<file path="config.mk">
export PLATFORM = ihp-sg13g2
export DESIGN_NAME = imm_ext_stage
export DESIGN_NICKNAME = d
export VERILOG_FILES = /design/src/rtl/imm_ext_stage.sv
export SDC_FILE = /design/constraint.sdc
export NUM_CORES = 1
export LEC_CHECK = 0
export ABC_AREA = 1
export BUFFER_PORTS_ARGS = -buffer_cell sg13g2_buf_2
export CORE_MARGIN = 20
export CORE_UTILIZATION = 35
export DETAILED_ROUTE_END_ITERATION = 10
export GPL_ROUTABILITY_DRIVEN = 0
export SLEW_MARGIN = 20
export SYNTH_ARGS = -nofsm -noshare
export SYNTH_HDL_FRONTEND = slang
export SYNTH_SLANG_ARGS = --single-unit
</file>
<file path="constraint.sdc">
create_clock -name clk -period 1.18 [get_ports clk]
set_input_delay 0.354 -clock clk [delete_from_list [all_inputs] [get_ports clk]]
set_output_delay 0.354 -clock clk [all_outputs]
set_load 0.02 [all_outputs]
</file>
<file path="src/rtl/imm_ext_stage.sv">
// Registered immediate-extension stage: applies the decode ExtOp to a 16-bit immediate,
// carries a tag, and buffers through an output register plus a skid register.
module imm_ext_stage #(
   parameter int TAG_W     = 5,
   parameter int ERR_CNT_W = 8
) (
   input  logic                 clk,
   input  logic                 rst_n,
   input  logic                 in_valid,
   output logic                 in_ready,
   input  logic [15:0]          in_imm,
   input  logic [1:0]           in_ext_op,
   input  logic [TAG_W-1:0]     in_tag,
   output logic                 out_valid,
   input  logic                 out_ready,
   output logic [31:0]          out_imm32,
   output logic [TAG_W-1:0]     out_tag,
   output logic                 out_err,
   output logic [ERR_CNT_W-1:0] err_count
);

   // state   | meaning
   // S_EMPTY | nothing held, out_valid low
   // S_ONE   | output register holds a transaction, skid empty
   // S_FULL  | output and skid registers both hold transactions, in_ready low
   typedef enum logic [1:0] {
      S_EMPTY = 2'd0,
      S_ONE   = 2'd1,
      S_FULL  = 2'd2
   } state_t;

   localparam logic [ERR_CNT_W-1:0] ERR_MAX = '1;

   state_t            state;
   state_t            state_nxt;
   logic              load_out;
   logic              load_skid;
   logic              skid_to_out;
   logic              accept;
   logic              deliver;
   logic [31:0]       ext_imm;
   logic              ext_err;
   logic [31:0]       skid_imm32;
   logic [TAG_W-1:0]  skid_tag;
   logic              skid_err;

   assign out_valid = (state != S_EMPTY);
   assign accept    = in_valid && in_ready;
   assign deliver   = out_valid && out_ready;

   always_comb begin
      ext_imm = 32'h0000_0000;
      ext_err = 1'b0;
      case (in_ext_op)
         2'b00:   ext_imm = {16'h0000, in_imm};
         2'b01:   ext_imm = {{16{in_imm[15]}}, in_imm};
         2'b10:   ext_imm = {in_imm, 16'h0000};
         default: ext_err = 1'b1;
      endcase
   end

   always_comb begin
      state_nxt   = state;
      load_out    = 1'b0;
      load_skid   = 1'b0;
      skid_to_out = 1'b0;
      case (state)
         S_EMPTY: begin
            if (accept) begin
               load_out  = 1'b1;
               state_nxt = S_ONE;
            end
         end
         S_ONE: begin
            if (accept && deliver) begin
               load_out = 1'b1;
            end else if (accept) begin
               load_skid = 1'b1;
               state_nxt = S_FULL;
            end else if (deliver) begin
               state_nxt = S_EMPTY;
            end
         end
         S_FULL: begin
            // in_ready is low here, so the only move is draining the skid entry
            if (deliver) begin
               skid_to_out = 1'b1;
               state_nxt   = S_ONE;
            end
         end
         default: state_nxt = S_EMPTY;
      endcase
   end

   always_ff @(posedge clk) begin
      if (!rst_n) begin
         state      <= S_EMPTY;
         in_ready   <= 1'b1;
         out_imm32  <= 32'h0000_0000;
         out_tag    <= '0;
         out_err    <= 1'b0;
         skid_imm32 <= 32'h0000_0000;
         skid_tag   <= '0;
         skid_err   <= 1'b0;
         err_count  <= '0;
      end else begin
         state    <= state_nxt;
         in_ready <= (state_nxt != S_FULL);
         if (load_out) begin
            out_imm32 <= ext_imm;
            out_tag   <= in_tag;
            out_err   <= ext_err;
         end else if (skid_to_out) begin
            out_imm32 <= skid_imm32;
            out_tag   <= skid_tag;
            out_err   <= skid_err;
         end
         if (load_skid) begin
            skid_imm32 <= ext_imm;
            skid_tag   <= in_tag;
            skid_err   <= ext_err;
         end
         // illegal codes are counted when taken in, not when they leave
         if (accept && ext_err && (err_count != ERR_MAX)) begin
            err_count <= err_count + 1'b1;
         end
      end
   end

endmodule

</file>
After elaboration in Yosys (flattened, before gate mapping)
Cells that the tools add are included.
{"block": "totals", "regBits": 87, "wordCells": 47, "output_inout_bits": 48}
{"block": "op_classes", "add_sub_neg": 1, "n_mux": 21, "n_reduce_logical": 10, "n_eq_ne": 6}
{"cell": "32-bit one-hot mux with 3 select lines", "count": 1}
{"cell": "32-bit 2-to-1 mux", "count": 2}
{"cell": "2-bit 2-to-1 mux", "count": 5}
{"cell": "5-bit 2-to-1 mux", "count": 2}
{"cell": "1-bit 2-to-1 mux", "count": 9}
{"cell": "8-bit by 1-bit adder with 8-bit output (second input constant)", "count": 1}
{"cell": "8-bit != test (second input constant)", "count": 1}
{"cell": "2-bit one-hot mux with 3 select lines", "count": 1}
{"cell": "1-bit logical AND", "count": 5}
{"cell": "2-bit by 1-bit equality test with 1-bit output (second input constant)", "count": 2}
{"cell": "2-bit equality test (second input constant)", "count": 2}
{"cell": "2-bit logical NOT", "count": 2}
{"cell": "2-bit nonzero test", "count": 2}
{"cell": "3-bit OR reduction", "count": 1}
{"cell": "2-bit != test (second input constant)", "count": 1}
{"cell": "1-bit one-hot mux with 2 select lines", "count": 1}

Longest topological paths before layout
Gate-level depths: netlist of the first run.
{"block": "logic_depth", "ltp_word": 7, "mapped_depth": 9, "mapped_depth_nobuf": 8}

Worst setup path before layout of the first run
Ideal clock, no wire load.
{"block": "synth_path", "path_type": "input-to-reg", "from": "input in_valid", "to": "register out_imm32[0]", "setup_time_ns": 0.126, "path_buffers": 2, "stages": 9, "arrival_ns": 0.990, "setup_slack_ns": 0.064, "path_cell_list": "nand2_2 > nor2_1 > inv_1 > nor2_2 > nor2_2 > buf_2 > buf_2 > nand2_1 > a21oi_1"}
{"block": "synth_via", "elab_chain_cells": 5, "elab_cells_between_ends": 7}
{"item": "start, declared", "line": "9", "text": "input logic in_valid,"}
{"item": "1-bit logical AND *", "line": "48", "text": "assign accept = in_valid && in_ready;"}
{"item": "1-bit logical AND", "line": "75", "text": "if (accept && deliver) begin"}
{"item": "1-bit 2-to-1 mux", "line": "75"}
{"item": "1-bit one-hot mux with 2 select lines *", "line": "67", "text": "case (state)"}
{"item": "32-bit 2-to-1 mux or 2-bit nonzero test (tied branches)"}
{"item": "end signal, assigned", "line": "110", "text": "out_imm32 <= ext_imm;"}
{"item": "end signal, assigned", "line": "114", "text": "out_imm32 <= skid_imm32;"}
{"item": "end, declared", "line": "16", "text": "output logic [31:0] out_imm32,"}
Every way passes the cells marked *; elsewhere a longest branch is shown, timed or not.
A chain may end at the register's enable or synchronous reset.

Worst setup path after layout of the first run
{"block": "layout_path", "from": "register err_count[1]", "to": "register err_count[4]"}
{"block": "layout_via", "elab_chain_cells": 2, "elab_cells_between_ends": 3}
{"item": "start, declared", "line": "19", "text": "output logic [ERR_CNT_W-1:0] err_count"}
{"item": "start signal, assigned", "line": "125", "text": "err_count <= err_count + 1'b1;"}
{"item": "branches (longest 2 deep; another with 8-bit by 1-bit adder with 8-bit output)"}
Several ways; the timed one is not identified.

==> out/metrics.cfg, run 1 <==
[critical_path]
critical_path_required_ns = 1.35
critPathBufInv = 1
path_max_fanout = 7
worstPathArrival_ns = 1.24
path_class = reg -> reg
crit_family = simple AND/OR/NAND/NOR gates
path_common_cell = nand2_2
cpPeakStageDelay_ns = 0.22
cp-start-kind = register
crit_chain = nand2_2, nor3_2, nand4_1, buf_1, nand2_2, nand2_1, a21oi_1
end_kind = register
r2r_slack_ns = 0.11
critical_path.slowest_cell = dfrbpq_1

[grt]
overflow = 0
gr-max-usage-layer = Metal2
grt_start_max_net_pins = 17
grt_pass1_vias = 3862
grt_antenna_before_repair = 0
metal3_usage = 0.0989
grtUsagemetal4 = 0.000264
grt_pass1_wl_um = 25900
grt_use_total = 0.0682
grtUsagemetal2 = 0.184

[logic_synthesis]
syn_avg_cell_area_um2 = 15.9
synth_top_area_share = 0.577
synth_seq_cells = 87
synthTopCellsByArea = dfrbpq_1 58%, a21oi_1 11%, o21ai_1 6.6%
syn-cell-area_um2 = 7390
synth_area_leader_cell = dfrbpq_1
ys_seq_area_frac = 0.577
synth.distinct_cells = 22
yosys_warnings = 1
syn-instance-count = 466

[final_layout]
fin_area_um2 = 10100
drive_above_1_share = 0.195
postLayoutCoreUtil = 0.497
synthToLayoutAreaGrowth_pct = 36.4
nNetsFinal = 717
n_antenna_cell = 0
layout_common_cells = 91 x a21oi_1, 90 x buf_2, 87 x dfrbpq_1, 87 x tiehi, 75 x inv_1
final_common_cell = a21oi_1

[place]
numPortBuffers = 74
pre_cts_slack_ns = -0.0777
dp_hpwl_um = 13600
place_area_um2 = 9280

[die]
die_area_um2 = 34300
start_util = 0.365
die_x_um = 185
pin_count = 75
rows = 37
taps = 0
fp.coreArea_um2 = 20300
dieHeight_um = 185

[detailed_routing]
wl_metal2_um = 9700
routed_wl_um = 16900
drt_iter0_drc = 288
drc = 0
wl_metal3_um = 6850
num_vias = 3757
viasPerCell = 5.39
drt-wirelength-per-cell_um = 24.3
dr_wl_metal4_um = 341
drtAntennaViolNets = 0
drt_pass1_iterations = 4

[power]
leakage_nw = 693
power.density_nw_per_um2 = 764
vdd_drop_max_uv = 14300

[timing]
rsz0062_at_grt = no
hold_slack_ns = 0.231
drv_fanout = 1
finalSetupViolCount = 0
setup_ws_ns = 0.112
relSlewSlack = 0.916
finalMaxSlewViolations = 0
worst_pin_slew_ns = 0.211
setup_tns_ns = 0
fin_crit_ns = 1.07
clock_skew_ns = 0.00981
fmax_mhz = 936
post-route-period-util = 0.905
hold_viol_final = 0

[clocking]
cts_buffers = 17
ctsHoldBuffers = 0
clk_pin_slew_ns = 0.03
htreeDepth = 4
cts_root_buf = buf_8
cts_sinks = 87
clk_latency_ns = 0.30
cts_setup_buffers = 0
clockBufferDepth = 2
cts_tree = built

[worst_hold_path]
hold_class = in -> reg

[status]
violations = fanout limit
status = finished with violations

[job]
cap_violations = 0

[cell families after synthesis]
kind of cell | Yosys count | share of synthesized area
xor+xnor | 3 | 0.00589
compound gates | 178 | 0.226
buf+inv | 97 | 0.0820
other cells | 1 | 0.000982
flops | 87 | 0.577
simple gates | 100 | 0.108
[what timing repair did]
item | 4_1_cts | 5_1_grt
endpoints found under the setup margin | 0 | 1
resized for setup | 0 | 1
endpoints found under the hold margin | 0 | 0
[routing by layer]
layer / vias up / part of all wire
Metal1: 2004 / -
Metal2: 1670 / 0.57
Metal5: - / 0.0010
Metal4: 4 / 0.020
Metal3: 79 / 0.41
[through the flow]
stage	cells	power, mW
3_3_place_gp	671	4.72
3_5_place_dp	671	4.73
4_1_cts	697	7.75
6_report	697	7.70
2_1_floorplan	552	4.47
5_1_grt	697	7.94
[power by group]
part | switching (mW) | internal [mW]
clock | 0.946 | 2.05
sequential | 0.0392 | 4.13
combinational | 0.327 | 0.200
total | 1.31 | 6.38
[Yosys cell counts]
library cell  count
a21oi_1          91
a22oi_1          33
buf_1            22
buf_2             8
buf_4             1
dfrbpq_1         87
inv_1            66
nand2_1          56
nand2_2           3
nand2b_1          1
nand3_1           7
nand3b_1          1
nand4_1           1
nor2_1           22
nor2_2            3
nor2b_1           2
nor3_1            2
nor3_2            2
o21ai_1          54
tiehi             1
xnor2_1           2
xor2_1            1
[final timing paths]
| kind | startpoint | endpoint | cells past startpoint |
|---|---|---|---|
| worst min register to register | skid_imm32[17] | skid_imm32[17] | 2 |
| worst max-delay path | err_count[1] | err_count[4] | 7 |
| worst max register to register | err_count[1] | err_count[4] | 7 |
| worst min-delay path | in_tag[4] | skid_tag[4] | 3 |
[state kept, by name (all words and copies together) (netlist names)]
| signal | count |
|---|---|
| err_count | 8 |
| in_ready | 1 |
| out_err | 1 |
| out_imm32 | 32 |
| out_tag | 5 |
| skid_err | 1 |
| skid_imm32 | 32 |
| skid_tag | 5 |
| state | 2 |
[worst register-to-register path: cells and delay by family, from the launching register on]
family                 cells  stage delay, ns
and+or+nand+nor            5            0.49
DFF                        1            0.22
buffers and inverters      1            0.16
AOI/OAI and AO/OA          1            0.07
[layout make-up]
cell class | instances | area, um2
fillers | 1188 | 10200
flip-flops and latches | 87 | 4260
multi-input cells | 281 | 2510
repair buffers | 150 | 1510
clock buffers | 17 | 749
tie cells | 87 | 631
inverters | 66 | 359
clock inverters | 9 | 49.0
No activity file was read; power rests on OpenSTA's default activity.
==> run 2, diff against run 1 <==
CELL_PAD_IN_SITES_DETAIL_PLACEMENT = 1   (was default)
CELL_PAD_IN_SITES_GLOBAL_PLACEMENT = 1   (was default)
CORE_UTILIZATION = 23   (was 35)
PLACE_DENSITY_LB_ADDON = 0.1   (was default)
==> run 2 against run 1 <==
The flow still finishes with violations (fanout limit). Worst setup slack worse by 0.0049 ns. Combinational power is 3% higher. Via count is 3.8% lower. Sequential power hardly changed. Register-to-register slack hardly changed. Critical path type is now reg -> out. Critical endpoint is now out_valid. Largest cell class unchanged.
==> out/metrics.cfg, run 2 (same netlist as run 1, synthesis figures left out) <==
[status]
status = finished with violations
violations = fanout limit

[timing]
worst_pin_slew_ns = 0.192
clock_skew_ns = 0.00204
relSlewSlack = 0.923
finalSetupViolCount = 0
hold_viol_final = 0
drv_fanout = 1
fin_crit_ns = 1.07
rsz0062_at_grt = no
setup_ws_ns = 0.107
post-route-period-util = 0.909
finalMaxSlewViolations = 0
fmax_mhz = 932

[critical_path]
r2r_slack_ns = 0.12
reg2regPathDepth = 7
r2r_end = err_count[4]
cp-start-kind = register
r2r_start = err_count[1]
worstPathArrival_ns = 0.72
end_kind = output pin
critical_path_required_ns = 0.83
crit_path_end = out_valid
path_class = reg -> out
path_max_fanout = 4
critPathLaunch = state[1]

[die]
taps = 0
fp.coreArea_um2 = 31100
dieHeight_um = 219
rows = 46
die_area_um2 = 48100
die_x_um = 219
start_util = 0.237
pin_count = 75

[clocking]
clk_latency_ns = 0.30
clk_pin_slew_ns = 0.03
cts_root_buf = buf_8
clockBufferDepth = 2
cts_tree = built
cts_sinks = 87
htreeDepth = 4
cts_buffers = 17
cts_setup_buffers = 0

[detailed_routing]
drt-wirelength-per-cell_um = 26.2
drtAntennaViolNets = 0
drt_iter0_drc = 88
drc = 0
drt_pass1_iterations = 4
num_vias = 3614
viasPerCell = 5.19
routed_wl_um = 18300

[power]
intPower_mw = 6.39
vdd_drop_max_uv = 24100
power.density_nw_per_um2 = 763
switching_share = 0.172
p_clk_frac = 0.390
p_comb_frac = 0.070
p_seq_frac = 0.540
p_switching_mw = 1.33
leakage_nw = 1310

[final_layout]
final_common_cell = buf_2
reg_top3 = out_imm32: 32 flops, skid_imm32: 32 flops, err_count: 8 flops
nNetsFinal = 716
layout_common_cells = 94 x buf_2, 91 x a21oi_1, 87 x tiehi
postLayoutCoreUtil = 0.325
drive_above_1_share = 0.207
n_antenna_cell = 0
fillCellCount = 2275
synthToLayoutAreaGrowth_pct = 37.0
fin_area_um2 = 10100

[grt]
overflow = 0
grt_antenna_before_repair = 0
grt_start_max_net_pins = 17
grt_use_total = 0.0534
grt_pass1_vias = 4139
grt_pass1_wl_um = 28600

[place]
pre_cts_slack_ns = -0.101
numPortBuffers = 74
dp_hpwl_um = 14900
place_area_um2 = 9320

[worst_hold_path]
hold_class = in -> reg

[job]
cap_violations = 0

[run 2: cell types whose count changed in the layout (fill, tap and decap cells not counted), sizes merged]
| cell | change |
|---|---|
| buf | -1 |
[run 2: worst max-delay path, stage by stage, from the launching register on]
cell and delay (ns):
dfrbpq_1 0.20, inv_1 0.05, nand2_1 0.05, buf_2 0.11
[run 2: worst min-delay path by stage]
stage / start / cells past startpoint / slack (ns) / end
final: in_tag[2] / 3 / 0.23 / skid_tag[2]
after global routing: in_tag[0] / 3 / 0.21 / skid_tag[0]
after CTS: in_tag[0] / 3 / 0.21 / skid_tag[0]
after detailed placement: skid_imm32[25] / 2 / 0.28 / skid_imm32[25]
after global placement: skid_imm32[13] / 2 / 0.28 / skid_imm32[13]
after floorplan: skid_err / 2 / 0.27 / skid_err
[run 2: timing repair]
action	4_1_cts	5_1_grt
hold buffers	0	0
resized for setup	0	2
setup endpoints to repair	0	6
[run 2: through the flow]
| stage | hold WS (ns) | std cells | setup TNS [ns] | total power [mW] |
|---|---|---|---|---|
| 2_1_floorplan | 0.267 | 552 | 0 | 4.47 |
| 3_3_place_gp | 0.276 | 670 | -2.21 | 4.75 |
| 3_5_place_dp | 0.282 | 670 | -3.25 | 4.76 |
| 4_1_cts | 0.214 | 696 | 0 | 7.83 |
| 5_1_grt | 0.207 | 696 | 0 | 8.02 |
| 6_report | 0.230 | 696 | 0 | 7.72 |
[run 2: power groups by stage]
stage | Clock (mW) | Sequential (mW) | Combinational [mW]
5_1_grt | 3.23 | 4.18 | 0.613
3_3_place_gp | 0 | 4.21 | 0.544
6_report | 3.01 | 4.17 | 0.541
3_5_place_dp | 0 | 4.21 | 0.549
4_1_cts | 3.11 | 4.17 | 0.552
2_1_floorplan | 0 | 4.23 | 0.235
[run 2: cell type report]
cell class | count | area (um2) | area share
Sequential cell | 87 | 4260 | 0.421
Timing Repair Buffer | 149 | 1560 | 0.154
Tie cell | 87 | 631 | 0.0624
Clock buffer | 17 | 749 | 0.0740
Clock inverter | 9 | 49.0 | 0.00484
Multi-Input combinational cell | 281 | 2510 | 0.248
Inverter | 66 | 359 | 0.0355
[run 2: layer usage]
layer / share of wire / routed length (um) / vias to the layer above / track usage
Metal5: 0 / 0 / - / 0
Metal4: 0.0034 / 63 / 0 / 0
Metal3: 0.47 / 8500 / 10 / 0.0919
Metal2: 0.53 / 9700 / 1606 / 0.125
Metal1: - / - / 1998 / -
==> run 3, diff against run 2 <==
CORE_UTILIZATION = 30   (was 23)
==> run 3 against run 2 <==
The flow still finishes with violations (fanout limit). Register-to-register slack worse by 0.02 ns. Routed wire length is 2.4% lower. Cell area shrank 0.54%. Clock power about the same. Via count up 0.47%. Maximum frequency decreased by 0.66%. First-iteration DRC count is 75% higher. Die area decreased by 19%. Core utilization rose by 10 points. Worst hold slack got worse by 0.0025 ns. Cell count down 0.57%. Critical path type unchanged.
==> out/metrics.cfg, run 3 (same netlist as run 1, synthesis figures left out) <==
[die]
dieHeight_um = 197
fp.coreArea_um2 = 23700
taps = 0
pin_count = 75
die_x_um = 197
die_area_um2 = 38800
rows = 40
start_util = 0.312

[grt]
grt_pass1_wl_um = 27900
grt_start_max_net_pins = 17
grt_use_total = 0.0643
grt_pass1_vias = 4034
grt_antenna_before_repair = 0
overflow = 0

[detailed_routing]
drtAntennaViolNets = 0
wl_metal3_um = 7970
routed_wl_um = 17800
drc = 0
viasPerCell = 5.25
drt_iter0_drc = 154
wl_metal2_um = 9750
num_vias = 3631
drt_pass1_iterations = 4
dr_wl_metal4_um = 97
drt-wirelength-per-cell_um = 25.7
highest_layer = Metal4

[clocking]
clockBufferDepth = 2
cts_buffers = 17
htreeDepth = 4
clk_latency_ns = 0.30
cts_root_buf = buf_8
cts_tree = built
cts_sinks = 87
clk_pin_slew_ns = 0.03

[place]
dp_cells = 665
numPortBuffers = 74
dp_hpwl_um = 14300
place_area_um2 = 9240

[critical_path]
r2r_slack_ns = 0.1
path_max_fanout = 4
critical_path_required_ns = 0.83
end_kind = output pin
critPathLaunch = state[1]
cp-start-kind = register
path_class = reg -> out
r2r_end = skid_imm32[11]
reg2regPathDepth = 10
r2r_start = in_ready
worstPathArrival_ns = 0.73

[power]
power_mw = 7.71
power.density_nw_per_um2 = 765
leakage_nw = 843
vdd_drop_max_uv = 22300

[final_layout]
drive_above_1_share = 0.199
reg_top3 = out_imm32: 32 flops, skid_imm32: 32 flops, err_count: 8 flops
nNetsFinal = 712
n_antenna_cell = 0
fillCellCount = 1680
final_common_cell = a21oi_1
layout_common_cells = 91 x a21oi_1, 87 x dfrbpq_1, 87 x tiehi
fin_area_um2 = 10100
fin_cells = 692
synthToLayoutAreaGrowth_pct = 36.3

[timing]
post-route-period-util = 0.915
worst_pin_slew_ns = 0.207
fmax_mhz = 926
hold_slack_ns = 0.228
hold_viol_final = 0
setup_tns_ns = 0
finalMaxSlewViolations = 0
relSlewSlack = 0.918
clock_skew_ns = 0.00320
rsz0062_at_grt = yes
drv_fanout = 1
finalSetupViolCount = 0
fin_crit_ns = 1.08

[worst_hold_path]
holdPathEnd = skid_tag[2]
hold-path-cell-count = 3
hold_class = in -> reg
hold_start = in_tag[2]

[status]
status = finished with violations
violations = fanout limit

[job]
cap_violations = 0

[run 3: worst max path at each step]
stage | endpoint | slack, ns | depth (start not counted)
finish | out_valid | 0.1 | 3
CTS | skid_imm32[11] | 0.04 | 10
detailed placement | skid_imm32[11] | -0.19 | 11
global placement | out_imm32[19] | -0.06 | 9
global route | skid_imm32[5] | -0.01 | 10
floorplan | out_imm32[0] | 0.06 | 9
[run 3: power by group]
part / internal (mW) / switching (mW) / total (mW)
Combinational: 0.195 / 0.326 / 0.521
Clock: 2.05 / 0.961 / 3.01
Sequential: 4.13 / 0.0389 / 4.17
Total: 6.38 / 1.33 / 7.71
[run 3: what timing repair did]
action                     CTS  global route
setup endpoints to repair    5             9
pin swaps                    0             1
setup buffers                0             1
gates resized for setup      1             5
hold buffers                 0             0
gates cloned                 0             0
[run 3: cell type report]
| cell class | instances | area, um2 | area share |
|---|---|---|---|
| tie | 87 | 631 | 0.0627 |
| sequential | 87 | 4260 | 0.423 |
| inverter | 66 | 363 | 0.0360 |
| timing repair buffer | 145 | 1500 | 0.149 |
| multi-input combinational | 281 | 2520 | 0.250 |
| clock inverter | 9 | 49.0 | 0.00486 |
| clock buffer | 17 | 749 | 0.0744 |
[run 3: worst max-delay path: stages, from the launching register on]
cell      delay [ns]
dfrbpq_1        0.20
inv_1           0.05
nand2_1         0.06
buf_2           0.11
[run 3: routing by layer]
layer | vias to the layer above | global-route usage
Metal4 | 0 | 0
Metal5 | - | 0
Metal1 | 1990 | -
Metal2 | 1620 | 0.160
Metal3 | 21 | 0.104
[run 3: stage by stage]
stage           util  setup WS [ns]
2_1_floorplan      -         0.0641
3_3_place_gp   0.390        -0.0617
3_5_place_dp   0.391         -0.187
4_1_cts        0.425         0.0361
5_1_grt        0.426        -0.0117
6_report       0.426         0.0997
